--- config.mk ---
export PLATFORM = asap7
export DESIGN_NAME = alu_mdu_pipe_flat
export DESIGN_NICKNAME = d
export VERILOG_FILES = /design/src/rtl/alu_mdu_pipe_if.sv /design/src/rtl/alu_mdu_pipe.sv /design/src/flat_wrapper.sv
export SDC_FILE = /design/constraint.sdc
export NUM_CORES = 2
export LEC_CHECK = 0
export BUFFER_PORTS_ARGS = -buffer_cell BUFx2_ASAP7_75t_R
export CAP_MARGIN = 10
export CORE_MARGIN = 0.5
export CORE_UTILIZATION = 44
export CORNER = TC
export CTS_BUF_LIST = BUFx4_ASAP7_75t_R
export CTS_CLUSTER_SIZE = 25
export DETAILED_ROUTE_END_ITERATION = 16
export PLACE_DENSITY = 0.66
export SLEW_MARGIN = 5
export SYNTH_ARGS = -nofsm -noshare
export SYNTH_HDL_FRONTEND = slang
export SYNTH_SLANG_ARGS = --single-unit
--- constraint.sdc ---
# times in ps, capacitances in fF
create_clock -name clk -period 970 [get_ports clk]
set_clock_uncertainty 10 [all_clocks]
set_input_delay 242.5 -clock clk [delete_from_list [all_inputs] [get_ports clk]]
set_output_delay 242.5 -clock clk [all_outputs]
set_load 1 [all_outputs]
--- src/rtl/alu_mdu_pipe_if.sv ---
// -----------------------------------------------------------------------------
// alu_mdu_pipe_if
//   Bundle of the EX-stage ALU/MDU handshake and data signals.
//
//   Signals (driver -> block):
//     in_valid   EX has a valid op this cycle
//     flush      abort any in-flight op (mispredict / trap)
//     ALUOp      4-bit operation select
//     A, B       ID/EX rs1 / rs2 values
//     Out        MEM/WB writeback value (forward source)
//     EM_Result  EX/MEM result (forward source)
//     Forward_A  operand A forward select
//     Forward_B  operand B forward select
//     ALUSrc     1 = use IDEX_Imm as operand B
//     IDEX_Imm   sign-extended immediate
//   Signals (block -> driver):
//     in_ready   block can accept an op (idle)
//     Result     registered result
//     Zero       registered (Result == 0)
//     out_valid  one-cycle pulse: Result/Zero updated this cycle
//     busy       multi-cycle op in progress (stall request)
//
//   Modports: master = EX/hazard side, slave = alu_mdu_pipe.
// -----------------------------------------------------------------------------
interface alu_mdu_pipe_if #(
  parameter int WIDTH = 64
);
  logic             in_valid;
  logic             in_ready;
  logic             flush;
  logic [3:0]       ALUOp;
  logic [WIDTH-1:0] A;
  logic [WIDTH-1:0] B;
  logic [WIDTH-1:0] Out;
  logic [WIDTH-1:0] EM_Result;
  logic [1:0]       Forward_A;
  logic [1:0]       Forward_B;
  logic             ALUSrc;
  logic [WIDTH-1:0] IDEX_Imm;
  logic [WIDTH-1:0] Result;
  logic             Zero;
  logic             out_valid;
  logic             busy;

  modport master (
    output in_valid, flush, ALUOp, A, B, Out, EM_Result,
           Forward_A, Forward_B, ALUSrc, IDEX_Imm,
    input  in_ready, Result, Zero, out_valid, busy
  );

  modport slave (
    input  in_valid, flush, ALUOp, A, B, Out, EM_Result,
           Forward_A, Forward_B, ALUSrc, IDEX_Imm,
    output in_ready, Result, Zero, out_valid, busy
  );
endinterface

--- src/rtl/alu_mdu_pipe.sv ---
// -----------------------------------------------------------------------------
// alu_mdu_pipe
//   EX-stage ALU with operand forwarding plus an iterative multiply / unsigned
//   divide unit. Single-cycle ops complete at the accepting edge; MUL, MULHU,
//   DIVU and REMU take WIDTH cycles (one bit per cycle) and raise busy so the
//   hazard unit can freeze IF/ID/EX meanwhile.
//
//   Ports:
//     clk      rising-edge clock
//     reset_n  asynchronous active-low reset
//     bus      alu_mdu_pipe_if.slave (operands, forwarding, handshake,
//              Result/Zero/out_valid/busy)
//
//   ALUOp: 0000 AND, 0001 OR, 0010 ADD, 0110 SUB, 1100 NOR, 0011 XOR,
//          0100 SLL, 0101 SRL, 1101 SRA, 0111 SLT (signed),
//          1000 MUL, 1001 MULHU, 1010 DIVU, 1011 REMU,
//          anything else -> Result 0.
// -----------------------------------------------------------------------------
module alu_mdu_pipe #(
  parameter int WIDTH = 64
) (
  input  logic               clk,
  input  logic               reset_n,
  alu_mdu_pipe_if.slave      bus
);

  localparam int CNT_W = $clog2(WIDTH) + 1;
  localparam int SH_W  = $clog2(WIDTH);

  localparam logic [3:0] OP_AND   = 4'b0000;
  localparam logic [3:0] OP_OR    = 4'b0001;
  localparam logic [3:0] OP_ADD   = 4'b0010;
  localparam logic [3:0] OP_XOR   = 4'b0011;
  localparam logic [3:0] OP_SLL   = 4'b0100;
  localparam logic [3:0] OP_SRL   = 4'b0101;
  localparam logic [3:0] OP_SUB   = 4'b0110;
  localparam logic [3:0] OP_SLT   = 4'b0111;
  localparam logic [3:0] OP_MUL   = 4'b1000;
  localparam logic [3:0] OP_MULHU = 4'b1001;
  localparam logic [3:0] OP_DIVU  = 4'b1010;
  localparam logic [3:0] OP_REMU  = 4'b1011;
  localparam logic [3:0] OP_NOR   = 4'b1100;
  localparam logic [3:0] OP_SRA   = 4'b1101;

  typedef enum logic [1:0] {
    S_IDLE = 2'd0,
    S_MUL  = 2'd1,
    S_DIV  = 2'd2
  } state_e;

  state_e             state_q;
  logic [WIDTH-1:0]   result_q;
  logic               zero_q;
  logic               out_valid_q;
  logic               busy_q;

  // Shared iteration register: MUL keeps {product_hi, multiplier/product_lo},
  // DIV keeps {remainder, dividend/quotient}. opnd_q is multiplicand/divisor.
  logic [2*WIDTH-1:0] acc_q;
  logic [WIDTH-1:0]   opnd_q;
  logic [CNT_W-1:0]   count_q;
  logic               hi_sel_q;

  logic [WIDTH-1:0]   op_a;
  logic [WIDTH-1:0]   op_b_fwd;
  logic [WIDTH-1:0]   op_b;
  logic [SH_W-1:0]    shamt;
  logic [WIDTH-1:0]   alu_res;
  logic               is_multi;

  logic [WIDTH:0]     mul_sum;
  logic [2*WIDTH-1:0] mul_next;
  logic [WIDTH:0]     div_shift;
  logic [WIDTH:0]     div_diff;
  logic [2*WIDTH-1:0] div_next;
  logic [2*WIDTH-1:0] step_next;
  logic [WIDTH-1:0]   fin_res;

  // ---------------------------------------------------------------------------
  // Operand forwarding (10 = EX/MEM, 01 = MEM/WB, 00/11 = register file)
  // ---------------------------------------------------------------------------
  always_comb begin
    // NOTE: every always_comb output gets a default first, so no path can
    // leave it unassigned and infer a latch.
    op_a     = bus.A;
    op_b_fwd = bus.B;
    unique case (bus.Forward_A)
      2'b10:   op_a = bus.EM_Result;
      2'b01:   op_a = bus.Out;
      default: op_a = bus.A;
    endcase
    unique case (bus.Forward_B)
      2'b10:   op_b_fwd = bus.EM_Result;
      2'b01:   op_b_fwd = bus.Out;
      default: op_b_fwd = bus.B;
    endcase
    op_b  = bus.ALUSrc ? bus.IDEX_Imm : op_b_fwd;
    shamt = op_b[SH_W-1:0];
  end

  // ---------------------------------------------------------------------------
  // Single-cycle ALU; undefined codes fall through to a zero result
  // ---------------------------------------------------------------------------
  always_comb begin
    alu_res  = '0;
    is_multi = 1'b0;
    case (bus.ALUOp)
      OP_AND:  alu_res = op_a & op_b;
      OP_OR:   alu_res = op_a | op_b;
      OP_ADD:  alu_res = op_a + op_b;
      OP_SUB:  alu_res = op_a - op_b;
      OP_NOR:  alu_res = ~(op_a | op_b);
      OP_XOR:  alu_res = op_a ^ op_b;
      OP_SLL:  alu_res = op_a << shamt;
      OP_SRL:  alu_res = op_a >> shamt;
      OP_SRA:  alu_res = $unsigned($signed(op_a) >>> shamt);
      OP_SLT:  alu_res = {{(WIDTH-1){1'b0}}, ($signed(op_a) < $signed(op_b))};
      OP_MUL, OP_MULHU, OP_DIVU, OP_REMU: is_multi = 1'b1;
      default: alu_res = '0;
    endcase
  end

  // ---------------------------------------------------------------------------
  // One iteration of the multi-cycle units
  // ---------------------------------------------------------------------------
  always_comb begin
    // Shift-add: conditionally add multiplicand to the high half, then shift
    // the whole accumulator (with the add carry) right by one.
    mul_sum  = {1'b0, acc_q[2*WIDTH-1:WIDTH]} +
               (acc_q[0] ? {1'b0, opnd_q} : {(WIDTH+1){1'b0}});
    mul_next = {mul_sum, acc_q[WIDTH-1:1]};

    // Restoring divide: shift next dividend bit into the remainder and try a
    // subtract. The partial remainder is always < divisor, so the shifted
    // value fits WIDTH+1 bits and bit WIDTH of the difference is the borrow.
    // A zero divisor never borrows: quotient all ones, remainder = dividend.
    div_shift = {acc_q[2*WIDTH-1:WIDTH], acc_q[WIDTH-1]};
    div_diff  = div_shift - {1'b0, opnd_q};
    div_next  = {(div_diff[WIDTH] ? div_shift[WIDTH-1:0] : div_diff[WIDTH-1:0]),
                 acc_q[WIDTH-2:0], ~div_diff[WIDTH]};

    step_next = (state_q == S_DIV) ? div_next : mul_next;

    // ALUOp[0] selects the high half in both units: MULHU -> product high,
    // REMU -> remainder; MUL/DIVU take the low half.
    fin_res = hi_sel_q ? step_next[2*WIDTH-1:WIDTH] : step_next[WIDTH-1:0];
  end

  // ---------------------------------------------------------------------------
  // Control FSM and result registers
  // ---------------------------------------------------------------------------
  always_ff @(posedge clk or negedge reset_n) begin
    if (!reset_n) begin
      // NOTE: the iteration registers are plain flops, not a memory array,
      // so they are reset together with the control state.
      state_q     <= S_IDLE;
      result_q    <= '0;
      zero_q      <= 1'b1;
      out_valid_q <= 1'b0;
      busy_q      <= 1'b0;
      acc_q       <= '0;
      opnd_q      <= '0;
      count_q     <= '0;
      hi_sel_q    <= 1'b0;
    end else begin
      // NOTE: non-blocking assignments throughout; the default below is
      // overridden later in the block, giving a single-cycle pulse.
      out_valid_q <= 1'b0;
      case (state_q)
        S_IDLE: begin
          if (bus.in_valid && !bus.flush) begin
            if (is_multi) begin
              // ALUOp[1]: 1 = divide (dividend in acc), 0 = multiply
              acc_q    <= {{WIDTH{1'b0}}, (bus.ALUOp[1] ? op_a : op_b)};
              opnd_q   <= bus.ALUOp[1] ? op_b : op_a;
              count_q  <= CNT_W'(WIDTH);
              hi_sel_q <= bus.ALUOp[0];
              busy_q   <= 1'b1;
              state_q  <= bus.ALUOp[1] ? S_DIV : S_MUL;
            end else begin
              result_q    <= alu_res;
              zero_q      <= (alu_res == '0);
              out_valid_q <= 1'b1;
            end
          end
        end
        S_MUL, S_DIV: begin
          if (bus.flush) begin
            busy_q  <= 1'b0;
            state_q <= S_IDLE;
          end else begin
            acc_q   <= step_next;
            count_q <= count_q - CNT_W'(1);
            if (count_q == CNT_W'(1)) begin
              result_q    <= fin_res;
              zero_q      <= (fin_res == '0);
              out_valid_q <= 1'b1;
              busy_q      <= 1'b0;
              state_q     <= S_IDLE;
            end
          end
        end
        default: begin
          busy_q  <= 1'b0;
          state_q <= S_IDLE;
        end
      endcase
    end
  end

  assign bus.Result    = result_q;
  assign bus.Zero      = zero_q;
  assign bus.out_valid = out_valid_q;
  assign bus.busy      = busy_q;
  assign bus.in_ready  = ~busy_q;

endmodule

--- src/flat_wrapper.sv ---
// flat-port wrapper written by rule: the top's interface ports become plain ports
module alu_mdu_pipe_flat 
#(
  parameter int WIDTH = 64
)
  (clk, reset_n, bus_in_valid, bus_flush, bus_ALUOp, bus_A, bus_B, bus_Out, bus_EM_Result, bus_Forward_A, bus_Forward_B, bus_ALUSrc, bus_IDEX_Imm, bus_in_ready, bus_Result, bus_Zero, bus_out_valid, bus_busy);
  alu_mdu_pipe_if #(.WIDTH(WIDTH)) bus_i ();
  input  logic clk;
  input  logic reset_n;
  input wire logic [$bits(bus_i.in_valid)-1:0] bus_in_valid;
  input wire logic [$bits(bus_i.flush)-1:0] bus_flush;
  input wire logic [$bits(bus_i.ALUOp)-1:0] bus_ALUOp;
  input wire logic [$bits(bus_i.A)-1:0] bus_A;
  input wire logic [$bits(bus_i.B)-1:0] bus_B;
  input wire logic [$bits(bus_i.Out)-1:0] bus_Out;
  input wire logic [$bits(bus_i.EM_Result)-1:0] bus_EM_Result;
  input wire logic [$bits(bus_i.Forward_A)-1:0] bus_Forward_A;
  input wire logic [$bits(bus_i.Forward_B)-1:0] bus_Forward_B;
  input wire logic [$bits(bus_i.ALUSrc)-1:0] bus_ALUSrc;
  input wire logic [$bits(bus_i.IDEX_Imm)-1:0] bus_IDEX_Imm;
  output wire logic [$bits(bus_i.in_ready)-1:0] bus_in_ready;
  output wire logic [$bits(bus_i.Result)-1:0] bus_Result;
  output wire logic [$bits(bus_i.Zero)-1:0] bus_Zero;
  output wire logic [$bits(bus_i.out_valid)-1:0] bus_out_valid;
  output wire logic [$bits(bus_i.busy)-1:0] bus_busy;
  assign bus_i.in_valid = bus_in_valid;
  assign bus_i.flush = bus_flush;
  assign bus_i.ALUOp = bus_ALUOp;
  assign bus_i.A = bus_A;
  assign bus_i.B = bus_B;
  assign bus_i.Out = bus_Out;
  assign bus_i.EM_Result = bus_EM_Result;
  assign bus_i.Forward_A = bus_Forward_A;
  assign bus_i.Forward_B = bus_Forward_B;
  assign bus_i.ALUSrc = bus_ALUSrc;
  assign bus_i.IDEX_Imm = bus_IDEX_Imm;
  assign bus_in_ready = bus_i.in_ready;
  assign bus_Result = bus_i.Result;
  assign bus_Zero = bus_i.Zero;
  assign bus_out_valid = bus_i.out_valid;
  assign bus_busy = bus_i.busy;
  alu_mdu_pipe #(.WIDTH(WIDTH)) u_core (.clk(clk), .reset_n(reset_n), .bus(bus_i));
endmodule
==> results.yml <==
status:
  status: "completed"
detailed_routing:
  route.detailed.drc: 0
  via_count: 98400
  routed-wl-m4_um: 8860
  ant_nets: 0
  drt-total-wl_um: 42600
  dr.pass1.iters: 5
  m2_length_um: 11200
  routed.top_layer: "M7"
  wl_m3_um: 18000
  avgRoutedWirePerCell_um: 4.44
  viasPerCell: 10.2
  drt_iter0_markers: 3448
timing:
  slew_headroom: 0.161
  rsz0062_at_grt: "false"
  worst_pin_slew_ps: 269
  drv_slew: 0
  finalHoldViolations: 0
  holdWs_ps: 47.4
  finalSetupViolCount: 0
  fin_crit_sh: 0.933
  finalCriticalPeriod_ps: 905
  max_freq_mhz: 1110
clock_tree:
  cts_max_level: 2
  cts_resized: 0
  cts_made_buffers: 53
  hold_buffers: 0
  clock-sinks: 269
  tritoncts: "built"
  clk_pin_slew_worst_paths_ps: 17
  clk_path_buf_depth: 3
  cts_setup_buffers: 0
  clock-root-buffer: "BUFx4"
  clk_latency_ps: 124
critical_path:
  worst-r2r-setup-slack_ps: 65
  cp_slowest_stage_delay_ps: 91
  slowest_stage: "DFFASRHQNx1"
  path_buf_inv: 2
  r2r-end: "u_core.bus.Zero"
  crit_arrival_ps: 990
  worstSetupPathType: "reg -> reg"
  ff2ff_path_depth: 19
  crit_chain: "INVx1, FAx1, MAJx2, OA211x2, OR4x1, AO221x1, AND4x1, OA21x2, NOR3x1, OR3x1, BUFx6f, AND5x1, OR3x1, AND4x1, AND4x1, AND4x1, AND5x1, AND4x1, AO222x2"
  path_depth: 19
  cp-end-kind: "register"
  rr_startpoint: "u_core.opnd_q[1]"
  startpoint: "u_core.opnd_q[1]"
  startpoint_type: "register"
  critPathMaxFanout: 27
  required_ps: 1055
  cpLargestDelayFamily: "simple AND/OR/NAND/NOR gates"
  cpMostUsedCell: "AND4x1"
min_path:
  hp-start: "u_core.bus.Result[22]"
  hold_path_end: "u_core.bus.Result[22]"
  hold_path_class: "reg -> reg"
  holdPathStages: 1
die:
  initial_core_util: 0.443
  die_area_um2: 2170
  rows: 168
  die_x_um: 46.6
  die_h_um: 46.6
  ios: 401
  core_um2: 2060
synthesis:
  postSynthAreaPerCell_um2: 0.111
  synth_ff_type: "DFFASRHQNx1"
  netlist.area_leader.share: 0.111
  yosys_warnings: 1
  ys_ff_latch: 269
  syn_area_um2: 915
  yosys-top-cells-area: "DFFASRHQNx1 (11%), AO21x1 (8.1%), XNOR2x2 (8.1%)"
  ys_seq_area_frac: 0.111
  yosys.area.top_type: "DFFASRHQNx1"
  ys_async_sr_fraction: 1.00
  ys_types: 53
  syn_inst: 8270
cells_and_area:
  nFillCells: 10900
  synthToLayoutAreaGrowth_pct: 10.2
  final_common_cell: "AO21x1"
  drive_gt1_frac: 0.458
  nNetsFinal: 9481
  fin_area_um2: 1010
  final_core_util: 0.488
  final_cell_mix: "AO21x1 (849), AND2x2 (747), NAND2x1 (683)"
  n_antenna_cell: 0
grt:
  grt_start_max_net_pins: 96
  grtUsageTotal: 0.223
  grt_pass1_wl_um: 56300
  grt_pass1_vias: 79100
  grt-ovfl-total: 0
place:
  portBuffers: 400
  dpl-instance-area_um2: 999
  gp_congestion: 0.810
  dp_hpwl_um: 35300
pwr:
  peakVddDrop_v: 0.00220
  leakagePower_nw: 848
  p_per_area_nw_per_um2: 5070
flow_run:
  drv_cap: 0
==> per-layer routing <==
layer  up-vias  track usage
M4        2229        0.132
M1       31800            -
M6          52       0.0139
M7           -       0.0134
M3       12500        0.403
M5         321        0.114
M2       51500        0.438
==> worst max path at each step <==
stage | slack [ps] | end
detailed placement | -11 | u_core.bus.Zero
floorplan | 3 | u_core.bus.Zero
CTS | 94 | u_core.bus.Zero
finish | 65 | u_core.bus.Zero
global route | 62 | u_core.bus.Zero
global placement | -4 | u_core.bus.Zero
==> cell families after synthesis <==
group	after synthesis	synth area share
XOR/XNOR	486	0.0852
flip-flops	269	0.111
AO/OA/AOI/OAI	3020	0.389
adder cells (fa/ha/maj)	202	0.0291
buffers and inverters	1248	0.0844
other	1	0.0000478
AND/OR/NAND/NOR	3044	0.300
==> flip-flops by register name (all words and copies together) (netlist names) <==
name                  cells
u_core.acc_q            128
u_core.bus.Result        64
u_core.opnd_q            64
u_core.count_q            7
u_core.state_q            2
u_core.bus.Zero           1
u_core.bus.busy           1
u_core.bus.out_valid      1
u_core.hi_sel_q           1
==> metrics by stage <==
stage,setup TNS [ps],std cells,total power [W],setup slack [ps]
after floorplan,0,8538,0.00389,3.21
after global placement,-4.14,9510,0.00467,-4.14
after detailed placement,-11.3,9510,0.00470,-11.3
after CTS,0,9605,0.00498,94.1
after global routing,0,9607,0.00518,61.8
final,0,9607,0.00511,65.4
==> area by class of cell <==
type,instances,area (um^2),share of cell area
clock buffer,72,7.35,0.00729
multi-input combinational,6752,736,0.730
sequential,269,102,0.101
tap,421,12.3,0.0122
tie,269,11.8,0.0117
inverter,584,25.7,0.0255
timing repair buffer,1217,112,0.111
clock inverter,23,1.69,0.00168
==> worst reg2reg max path, stage delays in order, from the launching register on <==
cell and delay (ps):
DFFASRHQNx1 91, INVx1 33, FAx1 31, MAJx2 41, OA211x2 38, OR4x1 57
AO221x1 56, AND4x1 37, OA21x2 39, NOR3x1 44, OR3x1 35, BUFx6f 28
AND5x1 72, OR3x1 23, AND4x1 31, AND4x1 45, AND4x1 52, AND5x1 47
AND4x1 37, AO222x2 30
==> report_power, final <==
part | switching (W) | internal [W] | leakage (nW)
clock network | 0.000148 | 0.000138 | 10.0
logic | 0.00211 | 0.00197 | 791
registers | 0.000261 | 0.000485 | 47.2
==> cells in the mapped netlist, types with 45 or more instances <==
master	number
AO21x1	849
AND2x2	747
NAND2x1	683
BUFx2	583
INVx1	580
OA211x2	497
XNOR2x2	460
OA21x2	417
OR3x1	396
AND3x1	355
NOR2x1	308
DFFASRHQNx1	269
AOI21x1	265
OR2x2	237
AO221x1	204
MAJx2	200
OAI21x1	124
AO32x1	120
OA33x2	107
OR4x1	100
AND4x1	95
AOI221x1	75
AOI211x1	60
OR5x1	55
AO33x2	54
BUFx3	50
OAI22x1	45
Note: power is estimated with default switching activity, not from simulation.
